==> config.mk <==
export PLATFORM = ihp-sg13g2
export DESIGN_NAME = axis_video_pattern_gen
export DESIGN_NICKNAME = d
export VERILOG_FILES = /design/src/rtl/axis_video_pattern_gen.sv
export SDC_FILE = /design/constraint.sdc
export NUM_CORES = 1
export LEC_CHECK = 0
export ABC_AREA = 1
export BUFFER_PORTS_ARGS = -buffer_cell sg13g2_buf_2
export CAP_MARGIN = 20
export CORE_UTILIZATION = 60
export CTS_CLUSTER_SIZE = 7
export DETAILED_ROUTE_END_ITERATION = 10
export PLACE_DENSITY = 0.82
export REMOVE_ABC_BUFFERS = 1
export SLEW_MARGIN = 15
export SYNTH_ARGS = -nofsm -noshare
export SYNTH_HDL_FRONTEND = slang
export SYNTH_SLANG_ARGS = --single-unit
==> constraint.sdc <==
create_clock -name clk -period 2.6 [get_ports clk]
set_input_delay 0.39 -clock clk [delete_from_list [all_inputs] [get_ports clk]]
set_output_delay 0.39 -clock clk [all_outputs]
set_load 0.02 [all_outputs]
==> src/rtl/axis_video_pattern_gen.sv <==
// AXI4-Stream raster test-pattern source: SOF on tuser, EOL on tlast, optional
// horizontal/vertical blanking, four selectable patterns latched per frame.
module axis_video_pattern_gen #(
  parameter int WIDTH       = 1920,
  parameter int HEIGHT      = 1080,
  parameter int DATA_WIDTH  = 24,
  parameter int COORD_WIDTH = 16,
  parameter int HBLANK      = 0,
  parameter int VBLANK      = 0
) (
  input  logic                  clk,
  input  logic                  rst_n,
  input  logic                  enable,
  input  logic [1:0]            pattern_sel,
  output logic [DATA_WIDTH-1:0] m_axis_tdata,
  output logic                  m_axis_tvalid,
  output logic                  m_axis_tlast,
  output logic                  m_axis_tuser,
  input  logic                  m_axis_tready,
  output logic                  frame_done,
  output logic [15:0]           frame_cnt,
  output logic                  busy
);

  typedef enum logic [1:0] {S_IDLE, S_ACTIVE, S_HBLANK, S_VBLANK} state_t;

  localparam logic [COORD_WIDTH-1:0] X_LAST   = COORD_WIDTH'(WIDTH - 1);
  localparam logic [COORD_WIDTH-1:0] Y_LAST   = COORD_WIDTH'(HEIGHT - 1);
  localparam logic [COORD_WIDTH-1:0] BAR_LAST = COORD_WIDTH'(WIDTH / 8 - 1);
  localparam logic [15:0]            HB_LOAD  = (HBLANK > 0) ? 16'(HBLANK - 1) : 16'd0;
  localparam logic [15:0]            VB_LOAD  = (VBLANK > 0) ? 16'(VBLANK - 1) : 16'd0;

  state_t                 state, state_nx;
  logic [COORD_WIDTH-1:0] x, x_nx, y, y_nx, bar_c, barc_nx;
  logic [2:0]             bar_i, bari_nx;
  logic [15:0]            blank_cnt, blank_nx, cnt_nx;
  logic [1:0]             pat, pat_nx;
  logic [7:0]             fc_lat, fclat_nx;
  logic                   present, done_nx, start;
  logic [DATA_WIDTH-1:0]  tdata_nx;
  logic                   tvalid_nx, tuser_nx, tlast_nx, busy_nx;

  function automatic logic [DATA_WIDTH-1:0] pixel(
    input logic [1:0] p, input logic [COORD_WIDTH-1:0] px, input logic [COORD_WIDTH-1:0] py,
    input logic [2:0] bar, input logic [7:0] fc);
    logic [23:0] c;
    case (p)
      2'd0: begin
        case (bar)
          3'd0:    c = 24'hFFFFFF;
          3'd1:    c = 24'hFFFF00;
          3'd2:    c = 24'h00FFFF;
          3'd3:    c = 24'h00FF00;
          3'd4:    c = 24'hFF00FF;
          3'd5:    c = 24'hFF0000;
          3'd6:    c = 24'h0000FF;
          default: c = 24'h000000;
        endcase
      end
      2'd1:    c = {px[7:0], px[7:0], px[7:0]};
      2'd2:    c = (px[4:0] == 5'd0 || py[4:0] == 5'd0 || px == X_LAST || py == Y_LAST)
                   ? 24'hFFFFFF : 24'h000000;
      default: c = {px[7:0], py[7:0], fc};
    endcase
    return DATA_WIDTH'(c);
  endfunction

  wire hs  = m_axis_tvalid && m_axis_tready;
  wire eol = (x == X_LAST);

  always_ff @(posedge clk) begin
    if (!rst_n) begin
      state         <= S_IDLE;
      x             <= '0;
      y             <= '0;
      bar_c         <= '0;
      bar_i         <= '0;
      blank_cnt     <= '0;
      pat           <= '0;
      fc_lat        <= '0;
      m_axis_tdata  <= '0;
      m_axis_tvalid <= 1'b0;
      m_axis_tuser  <= 1'b0;
      m_axis_tlast  <= 1'b0;
      frame_done    <= 1'b0;
      frame_cnt     <= '0;
      busy          <= 1'b0;
    end else begin
      state         <= state_nx;
      x             <= x_nx;
      y             <= y_nx;
      bar_c         <= barc_nx;
      bar_i         <= bari_nx;
      blank_cnt     <= blank_nx;
      pat           <= pat_nx;
      fc_lat        <= fclat_nx;
      m_axis_tdata  <= tdata_nx;
      m_axis_tvalid <= tvalid_nx;
      m_axis_tuser  <= tuser_nx;
      m_axis_tlast  <= tlast_nx;
      frame_done    <= done_nx;
      frame_cnt     <= cnt_nx;
      busy          <= busy_nx;
    end
  end

  // Next-state: 'present' means a fresh pixel at (x_nx, y_nx) is shown next cycle.
  always_comb begin
    state_nx = state;
    x_nx     = x;
    y_nx     = y;
    barc_nx  = bar_c;
    bari_nx  = bar_i;
    blank_nx = blank_cnt;
    pat_nx   = pat;
    fclat_nx = fc_lat;
    cnt_nx   = frame_cnt;
    present  = 1'b0;
    done_nx  = 1'b0;
    start    = 1'b0;
    case (state)
      S_IDLE: start = enable;
      S_ACTIVE: begin
        if (hs) begin
          if (!eol) begin
            x_nx    = x + 1'b1;
            present = 1'b1;
            if (bar_c == BAR_LAST) begin
              barc_nx = '0;
              bari_nx = (bar_i == 3'd7) ? 3'd7 : bar_i + 3'd1;
            end else begin
              barc_nx = bar_c + 1'b1;
            end
          end else if (y != Y_LAST) begin
            x_nx    = '0;
            y_nx    = y + 1'b1;
            barc_nx = '0;
            bari_nx = '0;
            if (HBLANK > 0) begin
              state_nx = S_HBLANK;
              blank_nx = HB_LOAD;
            end else begin
              present = 1'b1;
            end
          end else begin
            done_nx = 1'b1;
            cnt_nx  = frame_cnt + 16'd1;
            if (VBLANK > 0) begin
              state_nx = S_VBLANK;
              blank_nx = VB_LOAD;
            end else if (enable) begin
              start = 1'b1;
            end else begin
              state_nx = S_IDLE;
            end
          end
        end
      end
      S_HBLANK: begin
        if (blank_cnt == 16'd0) begin
          state_nx = S_ACTIVE;
          present  = 1'b1;
        end else begin
          blank_nx = blank_cnt - 16'd1;
        end
      end
      default: begin
        if (blank_cnt == 16'd0) begin
          if (enable) start = 1'b1;
          else        state_nx = S_IDLE;
        end else begin
          blank_nx = blank_cnt - 16'd1;
        end
      end
    endcase
    if (start) begin
      state_nx = S_ACTIVE;
      x_nx     = '0;
      y_nx     = '0;
      barc_nx  = '0;
      bari_nx  = '0;
      pat_nx   = pattern_sel;
      fclat_nx = cnt_nx[7:0];
      present  = 1'b1;
    end
  end

  // Output values registered next edge; a stalled beat simply holds.
  always_comb begin
    tvalid_nx = (state_nx == S_ACTIVE);
    busy_nx   = (state_nx != S_IDLE);
    tdata_nx  = '0;
    tuser_nx  = 1'b0;
    tlast_nx  = 1'b0;
    if (present) begin
      tdata_nx = pixel(pat_nx, x_nx, y_nx, bari_nx, fclat_nx);
      tuser_nx = (x_nx == '0) && (y_nx == '0);
      tlast_nx = (x_nx == X_LAST);
    end else if (tvalid_nx) begin
      tdata_nx = m_axis_tdata;
      tuser_nx = m_axis_tuser;
      tlast_nx = m_axis_tlast;
    end
  end

endmodule

Word level (Yosys, flattened, before mapping)

Index checks and enable logic that the tools add are counted.

Flip-flop bits (word level): 124
Word-level logic and storage cells: 120

$add $sub $neg: 6
Eq/ne operators: 19
Multiplexer cells: 55
Bitwise logic cells: 4
Reductions and logical operators: 20

Operators by type and width:

| operator                                               | count |
|---|---|
| 2-to-1 mux 16 bit                                      | 13 |
| one-hot mux 24 bit (7 select lines)                    | 1 |
| 2-to-1 mux 24 bit                                      | 3 |
| one-hot mux 24 bit (3 select lines)                    | 1 |
| adder 16 x 1 -> 16 bit (second input constant)         | 4 |
| equality test 16 x 11 -> 1 bit (second input constant) | 3 |
| zero test 16 bit                                       | 3 |
| 2-to-1 mux 8 bit                                       | 5 |
| 2-to-1 mux 3 bit                                       | 7 |
| equality test 16 x 8 -> 1 bit (second input constant)  | 1 |
| 2-to-1 mux 2 bit                                       | 8 |
| != test 16 x 11 -> 1 bit (second input constant)       | 1 |
| subtractor 16 x 1 -> 16 bit (second input constant)    | 1 |
| 2-to-1 mux 1 bit                                       | 14 |
| equality test 3 bit (second input constant)            | 4 |
| zero test 5 bit                                        | 2 |
| AND reduction 4 bit                                    | 2 |
| equality test 2 x 1 -> 1 bit (second input constant)   | 3 |
| equality test 3 x 2 -> 1 bit (second input constant)   | 2 |
| one-hot mux 2 bit (3 select lines)                     | 1 |
| equality test 2 bit (second input constant)            | 2 |
| zero test 2 bit                                        | 2 |
| inverter 1 bit                                         | 4 |
| OR reduction 2 bit                                     | 2 |
| 12 further kinds                                       | 15 |

Depth between registers and ports, before layout

Gate-level depths: netlist of run 1.

Word-level depth: 13
Depth in mapped cells: 21

Worst setup path after synthesis of run 1

No wires, ideal clock.

Path kind: input to register
From: input port m_axis_tready
To: register m_axis_tdata[10]
Setup time: 128 ps
Data arrival time: 1,822 ps
Required time: 2,472 ps
Setup slack: 650 ps
Stages: 20
Path buffers: 2
Path through: nand2_2 -> nor2_2 -> nand3_1 -> nor2_2 -> nand2_2 -> buf_8 -> inv_2 -> nor2_2 -> nor2_2 -> nand3_1 -> nor2_2 -> nand2_1 -> nor2_2 -> nor2_1 -> nand2_1 -> nand2_2 -> buf_8 -> nand3_1 -> nand2_2 -> a21oi_2

Cells in the longest elaborated chain, start to end: 11
Elaborated cells on any way between the ends: 42
Those cells by class: eq/ne (12); mux (22); reduce/logical (8)

RTL lines:

| element                                                                    | RTL line | RTL |
|---|---|---|
| from (decl)                                                                | 19       | `input logic m_axis_tready,` |
| logical AND 1 bit (*)                                                      | 68       | `wire hs = m_axis_tvalid && m_axis_tready;` |
| parallel branches: the longest is 10 deep, another holds 2-to-1 mux 24 bit | n/a      |  |
| to (signal assigned)                                                       | 97       | `m_axis_tdata <= tdata_nx;` |
| to (decl)                                                                  | 15       | `output logic [DATA_WIDTH-1:0] m_axis_tdata,` |

Every way passes the cells marked *.
A chain may end at the register's enable or synchronous reset.

Worst setup path in the final report of run 1

From: register x[11]
To: register m_axis_tdata[5]

Cells in the longest elaborated chain, start to end: 12
Elaborated cells on any way between the ends: 54
Those cells by class: add/sub (1); eq/ne (13); mux (33); reduce/logical (7)

RTL lines:

| element                                                                         | RTL line | RTL |
|---|---|---|
| from (decl)                                                                     | 34       | `logic [COORD_WIDTH-1:0] x, x_nx, y, y_nx, bar_c, barc_nx;` |
| from (signal assigned)                                                          | 90       | `x <= x_nx;` |
| parallel branches: the longest is 12 deep, another holds adder 16 x 1 -> 16 bit | n/a      |  |

Several ways; the timed one is not identified.

==> results of run 1 <==
[worst max-delay path by stage]
stage	start	end	slack (ns)
final	x[11]	m_axis_tdata[5]	0.27
after global routing	x[12]	m_axis_tdata[5]	0.02
after CTS	x[11]	m_axis_tdata[5]	0.20
after detailed placement	m_axis_tready	m_axis_tdata[5]	0.16
after global placement	x[11]	m_axis_tdata[3]	0.24
after floorplan	x[14]	m_axis_tdata[0]	-0.17
[power breakdown]
part,internal (mW),switching (mW)
sequential,2.65,0.0181
combinational,0.107,0.234
clock,1.83,0.733
[sequential cells by signal, summed over array words and instances, names as in the netlist, 2 cells and up]
name	flops
m_axis_tdata	24
bar_c	16
blank_cnt	16
frame_cnt	16
x	16
y	16
fc_lat	8
bar_i	3
pat	2
state	2
[metrics by stage]
step	util	setup WS, ns	hold WS, ns
floorplan	-	-0.168	0.266
global placement	0.680	0.237	0.277
detailed placement	0.680	0.162	0.296
CTS	0.752	0.196	0.199
global route	0.753	0.0244	0.199
finish	0.753	0.272	0.218
[layout by cell type (no fill, tap or decap), types with 9 or more instances in the layout]
master	count
buf_8	33
nand2b_1	14
xnor2_1	15
buf_1	50
nor2b_1	20
and2_1	9
buf_16	16
nand2_2	31
a21oi_1	64
nor2_2	16
inv_1	111
tiehi	124
nand3_1	68
dfrbpq_1	124
o21ai_1	28
nor3_1	38
nor2_1	121
nand2_1	177
a21oi_2	21
buf_2	51
[worst register-to-register path: cells and delay by family (launching register included)]
| family | cells | stage delay, ns |
|---|---|---|
| AO/OA/AOI/OAI | 2 | 0.26 |
| buffers and inverters | 2 | 0.34 |
| flip-flops | 1 | 0.21 |
| AND/OR/NAND/NOR | 13 | 1.41 |
[metal layers]
layer / global-route usage / vias up / wire length [um]
Metal5: 0 / - / 20
Metal4: 0.00311 / 5 / 957
Metal3: 0.158 / 188 / 10800
Metal2: 0.264 / 2840 / 12900
Metal1: - / 3454 / -
[logic make-up (layout without fill, tap and decap cells)]
group | count (synthesis) | count (layout) | synth area share
mux | 2 | 2 | 0.00279
other cells | 1 | 124 | 0.000559
simple gates | 524 | 524 | 0.338
flops | 124 | 124 | 0.468
compound gates | 119 | 119 | 0.0938
xor+xnor | 17 | 17 | 0.0190
buf+inv | 148 | 270 | 0.0786
[layout make-up]
type,count,area (sq um)
Clock buffer,49,1500
Clock inverter,4,21.8
Fill cell,1000,5210
Inverter,116,670
Multi-Input combinational cell,662,5890
Sequential cell,124,6070
Tie cell,124,900
Timing Repair Buffer,101,826
[what timing repair did]
action | CTS | global route
setup buffers | 0 | 2
endpoints found under the setup margin | 0 | 21
gates resized for setup | 0 | 1
hold endpoints to repair | 0 | 0
==> impl_metrics.env, run 1 <==
export IMPL_holdPathEnd="fc_lat[2]"
export IMPL_min_period_ns=2.33
export IMPL_timing_rr_start="x[11]"
export IMPL_reg2reg_depth=17
export IMPL_cp_slowest_cell="nand3_1"
export IMPL_worst_path_stages=17
export IMPL_layout_cells_non_filler=1180
export IMPL_portBuffers=50
export IMPL_htreeDepth=5
export IMPL_cts_buffer_depth=3
export IMPL_io_pins=51
export IMPL_antenna_found_initial=0
export IMPL_min_period_over_period=0.895
export IMPL_drive_gt1_frac=0.155
export IMPL_critPathCaptureType="flip-flop"
export IMPL_yosys_top_cells_count="nand2_1 (177), dfrbpq_1 (124), nor2_1 (121), inv_1 (107), nand3_1 (68)"
export IMPL_synth_top_cell_area_share=0.468
export IMPL_path_max_fanout=8
export IMPL_cts_root_buf="buf_8"
export IMPL_finalSetupViolCount=0
export IMPL_outcome="finished, violations left"
export IMPL_p_total_mw=5.57
export IMPL_die_area_sq_um=33200
export IMPL_cts_sinks=124
export IMPL_finalSetupTns_ns=0
export IMPL_syn_area_sq_um=13000
export IMPL_rsz0062_at_grt="no"
export IMPL_r2r_slack_ns=0.27
export IMPL_synth_cell_type_count=35
export IMPL_start_util=0.616
export IMPL_hold_buffers=0
export IMPL_drt_total_wl_um=24700
export IMPL_clk_pin_slew_ns=0.02
export IMPL_arrival_ns=2.57
export IMPL_grt_max_degree=17
export IMPL_startpoint_type="flip-flop"
export IMPL_cp_cell_sequence="nor3_1 > nand3_1 > nor2_2 > nand3_1 > nand2_2 > a21oi_2 > buf_1 > nand2_1 > nand2_1 > nor2_1 > nand3_1 > nand2_1 > nand2_2 > buf_1 > nand3_1 > nand2_2 > a21oi_2"
export IMPL_r2r_end="m_axis_tdata[5]"
export IMPL_p_leak_nw=411
export IMPL_crit_path_frequent_cell="nand3_1"
export IMPL_nWellTaps=0
export IMPL_area_growth_pct=22.3
export IMPL_power_density_nw_per_um2=351
export IMPL_whs_path_depth=2
export IMPL_first_global_vias=6657
export IMPL_core_area_sq_um=21100
export IMPL_ys_flop_type="dfrbpq_1"
export IMPL_synthTopCellsByArea="dfrbpq_1 (47%), nand2_1 (9.9%), nor2_1 (6.8%)"
export IMPL_drcViolationCount=0
export IMPL_min_from="rst_n"
export IMPL_postSynthCellCount=935
export IMPL_hpwl_um=18800
export IMPL_drt_initial_drc_count=433
export IMPL_failed_checks="max-fanout violations"
export IMPL_finalHoldViolations=0
export IMPL_fp_dieH_um=182
export IMPL_viasPerCell=5.50
export IMPL_fanout_violations=1
export IMPL_grt_pass1_wl_um=40400
export IMPL_grt_total_usage=0.103
export IMPL_die_x_um=182
export IMPL_report_final_slew_viol_count=0
export IMPL_cp_slowest_stage_delay_ns=0.22
export IMPL_synth_area_leader_cell="dfrbpq_1"
export IMPL_postRouteAntennaNets=0
export IMPL_fmax_ghz=0.430
export IMPL_placed_cell_area_sq_um=14300
export IMPL_relSlewSlack=0.837
export IMPL_wl_per_cell_um=20.9
export IMPL_cap_violations=0
export IMPL_fin_worst_skew_ns=0.00628
export IMPL_ys_seq_area_frac=0.468
export IMPL_critical_path_class="flip-flop to flip-flop"
export IMPL_dr_pass1_iters=5
export IMPL_clock_latency_ns=0.37
export IMPL_required_ns=2.84
export IMPL_diodes=0
export IMPL_cp_buffers_inverters=2
export IMPL_dp_cells=1125
export IMPL_worst_pin_slew_ns=0.408
export IMPL_cts_buffers=49
export IMPL_tritoncts="done"
export IMPL_fin_nets=1184
export IMPL_yosys_warnings=1
export IMPL_vias=6487
export IMPL_min_path_type="input port to flip-flop"
export IMPL_syn_mean_instance_area_sq_um=13.9
export IMPL_overflow=0
export IMPL_peakVddDrop_v=0.00883
export IMPL_final_area_sq_um=15900
export IMPL_ys_ff_latch=124
export IMPL_crit_family="simple AND/OR/NAND/NOR gates"
export IMPL_globalplace_congestion=0.513
export IMPL_row_count=38
export IMPL_synth_most_common_cell="nand2_1"
No activity file was read; power rests on OpenSTA's default activity.
==> run 2, diff against run 1 <==
--- a/config.mk
+++ b/config.mk
@@ -8,12 +8,15 @@
 export ABC_AREA = 1
 export BUFFER_PORTS_ARGS = -buffer_cell sg13g2_buf_2
 export CAP_MARGIN = 20
+export CORE_MARGIN = 30
 export CORE_UTILIZATION = 60
 export CTS_CLUSTER_SIZE = 7
 export DETAILED_ROUTE_END_ITERATION = 10
+export GPL_TIMING_DRIVEN = 0
 export PLACE_DENSITY = 0.82
 export REMOVE_ABC_BUFFERS = 1
 export SLEW_MARGIN = 15
 export SYNTH_ARGS = -nofsm -noshare
 export SYNTH_HDL_FRONTEND = slang
 export SYNTH_SLANG_ARGS = --single-unit
+export TNS_END_PERCENT = 50
==> impl_metrics.env, run 2 (same netlist as run 1, synthesis figures left out) <==
export IMPL_outcome="finished, violations left"
export IMPL_failed_checks="max-fanout violations"
export IMPL_placed_cell_area_sq_um=14300
export IMPL_drcViolationCount=0
export IMPL_arrival_ns=2.73
export IMPL_power_density_nw_per_um2=345
export IMPL_required_ns=2.83
export IMPL_fanout_violations=1
export IMPL_min_from="blank_cnt[12]"
export IMPL_swShare=0.179
export IMPL_drive_gt1_frac=0.174
export IMPL_path_max_fanout=8
export IMPL_layout_commonest_cell="nand2_1"
export IMPL_hpwl_um=19600
export IMPL_core_area_sq_um=21100
export IMPL_row_count=38
export IMPL_crit_family="simple AND/OR/NAND/NOR gates"
export IMPL_cts_sinks=124
export IMPL_min_period_ns=2.49
export IMPL_tritoncts="done"
export IMPL_grt_pass1_wl_um=41300
export IMPL_finalSetupTns_ns=0
export IMPL_hold_buffers=0
export IMPL_cp_slowest_cell="dfrbpq_1"
export IMPL_globalplace_congestion=0.518
export IMPL_postRouteAntennaNets=0
export IMPL_wl_metal3_um=11300
export IMPL_critical_path_class="flip-flop to flip-flop"
export IMPL_cap_violations=0
export IMPL_grt_total_usage=0.0832
export IMPL_worst_pin_slew_ns=0.271
export IMPL_seq_power_share=0.475
export IMPL_relSlewSlack=0.892
export IMPL_crit_path_frequent_cell="nor2_2"
export IMPL_overflow=0
export IMPL_peakVddDrop_v=0.00492
export IMPL_clock_latency_ns=0.37
export IMPL_cp_buffers_inverters=7
export IMPL_p_total_mw=5.62
export IMPL_cts_buffer_depth=3
export IMPL_final_area_sq_um=16300
export IMPL_largest_reg_flops=24
export IMPL_fmax_ghz=0.401
export IMPL_dr_pass1_iters=5
export IMPL_min_period_over_period=0.958
export IMPL_first_global_vias=6633
export IMPL_portBuffers=50
export IMPL_antenna_found_initial=0
export IMPL_area_growth_pct=25.3
export IMPL_finalSetupViolCount=0
export IMPL_viasPerCell=5.66
export IMPL_io_pins=51
export IMPL_drt_total_wl_um=27100
export IMPL_wl_per_cell_um=22.4
export IMPL_cts_buffers=49
export IMPL_critPathCaptureType="flip-flop"
export IMPL_intPower_mw=4.61
export IMPL_drt_metal2_wl_um=13700
export IMPL_fp_dieH_um=207
export IMPL_cts_root_buf="buf_8"
export IMPL_finalHoldViolations=0
export IMPL_fin_nets=1215
export IMPL_startpoint="state[1]"
export IMPL_timing_rr_start="state[1]"
export IMPL_metal4WireLength_um=2010
export IMPL_top_register="m_axis_tdata"
export IMPL_netSwitchingPower_mw=1.00
export IMPL_p_leak_nw=408
export IMPL_min_path_type="flip-flop to flip-flop"
export IMPL_htreeDepth=5
export IMPL_startpoint_type="flip-flop"
export IMPL_cp_slowest_stage_delay_ns=0.20
export IMPL_fin_worst_skew_ns=0.00739
export IMPL_grt_max_degree=17
export IMPL_nWellTaps=0
export IMPL_clockPowerShare=0.454
export IMPL_die_x_um=207
export IMPL_vias=6852
export IMPL_clk_pin_slew_ns=0.02
export IMPL_report_final_slew_viol_count=0
export IMPL_drt_initial_drc_count=463
export IMPL_die_area_sq_um=42900
export IMPL_topRoutingLayerUsed="Metal5"
export IMPL_combPwrFrac=0.071
export IMPL_start_util=0.616
export IMPL_diodes=0
export IMPL_final_cell_mix="nand2_1 (176), dfrbpq_1 (124), tiehi (124)"
export IMPL_cp_cell_sequence="inv_4 > nand2_2 > nor2_2 > buf_2 > nand3_1 > buf_4 > nor2_2 > nand2_2 > buf_1 > inv_2 > nor2_2 > nor2_2 > nand3_1 > nor2_2 > nand2_1 > nor2_2 > nor2_1 > nand2_1 > nand2_2 > buf_2 > buf_2 > nand3_1 > nand2_1 > a21oi_1"
[run 2: path summary, 6_finish.rpt]
path                                    endpoint  slack [ns]  cells after the start
worst max-delay path            m_axis_tdata[20]        0.11                     24
worst min-delay path               blank_cnt[12]        0.30                      2
worst max register to register  m_axis_tdata[20]        0.11                     24
worst min register to register     blank_cnt[12]        0.30                      2
[run 2: worst min-delay path: cells and delay by family (launching register included)]
family | cells | cell delay [ns]
simple gates | 1 | 0.04
flops | 1 | 0.17
compound gates | 1 | 0.05
[run 2: final cells by class]
type,instances,area (sq um)
Sequential cell,124,6070
Multi-Input combinational cell,662,5930
Fill cell,907,4820
Clock buffer,49,1500
Timing Repair Buffer,132,1180
Tie cell,124,900
Inverter,116,671
Clock inverter,4,21.8
[run 2: metrics by stage]
step	worst slack, ns	hold WS [ns]	instances	utilization
2_1_floorplan	-0.168	0.266	1026	-
3_3_place_gp	-1.21	0.277	1076	0.663
3_5_place_dp	-0.597	0.296	1123	0.679
4_1_cts	0.00715	0.303	1183	0.756
5_1_grt	-0.0630	0.323	1211	0.771
6_report	0.108	0.302	1211	0.771
[run 2: power by group through the flow]
stage,Sequential (mW),Combinational (mW),Clock (mW)
2_1_floorplan,2.71,0.200,0
3_3_place_gp,2.69,0.323,0
3_5_place_dp,2.69,0.348,0
4_1_cts,2.67,0.364,2.57
5_1_grt,2.67,0.436,2.66
6_report,2.67,0.399,2.55
[run 2: timing repair]
action / CTS / global route
setup buffers: 8 / 29
endpoints found under the setup margin: 25 / 27
pin swaps: 6 / 9
resized for setup: 18 / 18
[run 2: routing by layer]
metal   vias up  global-route usage
Metal1     3515                   -
Metal2     3026               0.207
Metal3      306               0.129
Metal4        5             0.00526
Metal5        -                   0
==> run 3, diff against run 2 <==
--- a/config.mk
+++ b/config.mk
@@ -9,11 +9,11 @@
 export BUFFER_PORTS_ARGS = -buffer_cell sg13g2_buf_2
 export CAP_MARGIN = 20
 export CORE_MARGIN = 30
-export CORE_UTILIZATION = 60
+export CORE_UTILIZATION = 45
 export CTS_CLUSTER_SIZE = 7
 export DETAILED_ROUTE_END_ITERATION = 10
 export GPL_TIMING_DRIVEN = 0
-export PLACE_DENSITY = 0.82
+export PLACE_DENSITY = 0.65
 export REMOVE_ABC_BUFFERS = 1
 export SLEW_MARGIN = 15
 export SYNTH_ARGS = -nofsm -noshare
==> constraint.sdc (replaced) <==
create_clock -name clk -period 2.58 [get_ports clk]
set_input_delay 0.387 -clock clk [delete_from_list [all_inputs] [get_ports clk]]
set_output_delay 0.387 -clock clk [all_outputs]
set_load 0.02 [all_outputs]
==> impl_metrics.env, run 3 (same netlist as run 1, synthesis figures left out) <==
export IMPL_crit_end="m_axis_tdata[12]"
export IMPL_drt_initial_drc_count=309
export IMPL_grt_max_degree=17
export IMPL_startpoint_type="flip-flop"
export IMPL_required_ns=2.82
export IMPL_globalplace_congestion=0.498
export IMPL_arrival_ns=2.77
export IMPL_tritoncts="done"
export IMPL_min_period_over_period=0.982
export IMPL_peakVddDrop_v=0.00704
export IMPL_power_density_nw_per_um2=346
export IMPL_clk_pin_slew_ns=0.02
export IMPL_cts_sinks=124
export IMPL_setup_ws_ns=0.0457
export IMPL_path_max_fanout=8
export IMPL_cts_buffer_depth=3
export IMPL_core_area_sq_um=28200
export IMPL_p_leak_nw=821
export IMPL_clock_latency_ns=0.37
export IMPL_drcViolationCount=0
export IMPL_layout_cells_non_filler=1209
export IMPL_finalHoldViolations=0
export IMPL_dr_pass1_iters=5
export IMPL_finalSetupViolCount=0
export IMPL_viasPerCell=5.30
export IMPL_fp_dieH_um=230
export IMPL_min_period_ns=2.53
export IMPL_whs_ns=0.288
export IMPL_nWellTaps=0
export IMPL_row_count=44
export IMPL_overflow=0
export IMPL_fanout_violations=1
export IMPL_cap_violations=0
export IMPL_placed_cell_area_sq_um=14300
export IMPL_min_path_type="flip-flop to flip-flop"
export IMPL_area_growth_pct=25.1
export IMPL_hpwl_um=20100
export IMPL_relSlewSlack=0.900
export IMPL_fin_nets=1213
export IMPL_outcome="finished, violations left"
export IMPL_final_area_sq_um=16200
export IMPL_finalSetupTns_ns=0
export IMPL_fin_util=0.577
export IMPL_p_total_mw=5.62
export IMPL_die_x_um=230
export IMPL_wl_per_cell_um=21.4
export IMPL_final_cell_mix="nand2_1 (169), dfrbpq_1 (124), tiehi (124)"
export IMPL_top_register="m_axis_tdata"
export IMPL_postRouteAntennaNets=0
export IMPL_worst_pin_slew_ns=0.251
export IMPL_drive_gt1_frac=0.173
export IMPL_r2r_slack_ns=0.05
export IMPL_fmax_ghz=0.395
export IMPL_largest_reg_flops=24
export IMPL_first_global_vias=6674
export IMPL_failed_checks="max-fanout violations"
export IMPL_critical_path_class="flip-flop to flip-flop"
export IMPL_grt_pass1_wl_um=41400
export IMPL_reg2reg_depth=27
export IMPL_antenna_found_initial=0
export IMPL_report_final_slew_viol_count=0
export IMPL_htreeDepth=5
export IMPL_diodes=0
export IMPL_layout_commonest_cell="nand2_1"
export IMPL_io_pins=51
export IMPL_critPathCaptureType="flip-flop"
export IMPL_r2r_end="m_axis_tdata[12]"
export IMPL_vias=6403
export IMPL_start_util=0.461
export IMPL_drt_total_wl_um=25900
export IMPL_grt_total_usage=0.0675
export IMPL_dp_slack_ns=-0.707
export IMPL_portBuffers=50
export IMPL_fin_worst_skew_ns=0.00405
export IMPL_cts_buffers=49
export IMPL_die_area_sq_um=52900
export IMPL_cts_root_buf="buf_8"
export IMPL_startpoint="state[1]"
export IMPL_dp_cells=1124
export IMPL_timing_rr_start="state[1]"
==> run 3: cell count changes in the layout (fill, tap and decap cells not counted), moves of 2 or more <==
cell / change
buf_1: +3
buf_2: -3
buf_4: -2
nand2_1: -7
nand2_2: +7
nor2_1: +2
nor2_2: -2
==> run 3: worst min path at each step <==
stage	startpoint	to	depth (start not counted)
floorplan	blank_cnt[15]	blank_cnt[15]	2
global placement	blank_cnt[15]	blank_cnt[15]	2
detailed placement	blank_cnt[15]	blank_cnt[15]	2
CTS	blank_cnt[15]	blank_cnt[15]	2
global route	blank_cnt[15]	blank_cnt[15]	2
finish	blank_cnt[15]	blank_cnt[15]	2
==> run 3: timing repair <==
action,in CTS,in global routing
hold endpoints to repair,0,0
hold buffers,0,0
setup buffers,9,26
resized for setup,15,17
endpoints found under the setup margin,25,24
pin swaps,5,7
==> run 3: cell type report <==
cell class | count | area, sq um
clock buffer | 49 | 1500
clock inverter | 4 | 21.8
fill | 1613 | 11900
inverter | 116 | 670
multi-input combinational | 662 | 5940
sequential | 124 | 6070
tie | 124 | 900
timing repair buffer | 130 | 1140
==> run 3: worst max-delay path, stage by stage, from the launching register on <==
cell	delay, ns
dfrbpq_1	0.21
inv_4	0.05
nand2_2	0.05
nor2_2	0.10
buf_8	0.11
buf_4	0.11
nand3_1	0.09
buf_4	0.10
nor2_2	0.11
nand2_2	0.08
xnor2_1	0.12
nand3_1	0.13
buf_1	0.11
buf_1	0.08
buf_1	0.08
buf_1	0.08
buf_1	0.08
buf_1	0.07
buf_1	0.07
buf_1	0.07
buf_1	0.07
buf_1	0.07
buf_1	0.08
inv_1	0.05
a21oi_1	0.07
nand3_1	0.06
nand2_2	0.06
a21oi_2	0.07
==> run 3: layer usage <==
layer | up-vias | wire length, um | global-route usage
Metal1 | 3518 | - | -
Metal2 | 2760 | 13200 | 0.161
Metal3 | 125 | 11700 | 0.113
Metal4 | 0 | 958 | 0.000925
Metal5 | - | 0 | 0
==> run 3: power by group <==
| part | total (mW) | switching [mW] | internal, mW |
|---|---|---|---|
| Clock | 2.56 | 0.720 | 1.84 |
| Combinational | 0.369 | 0.244 | 0.125 |
| Sequential | 2.69 | 0.0154 | 2.67 |
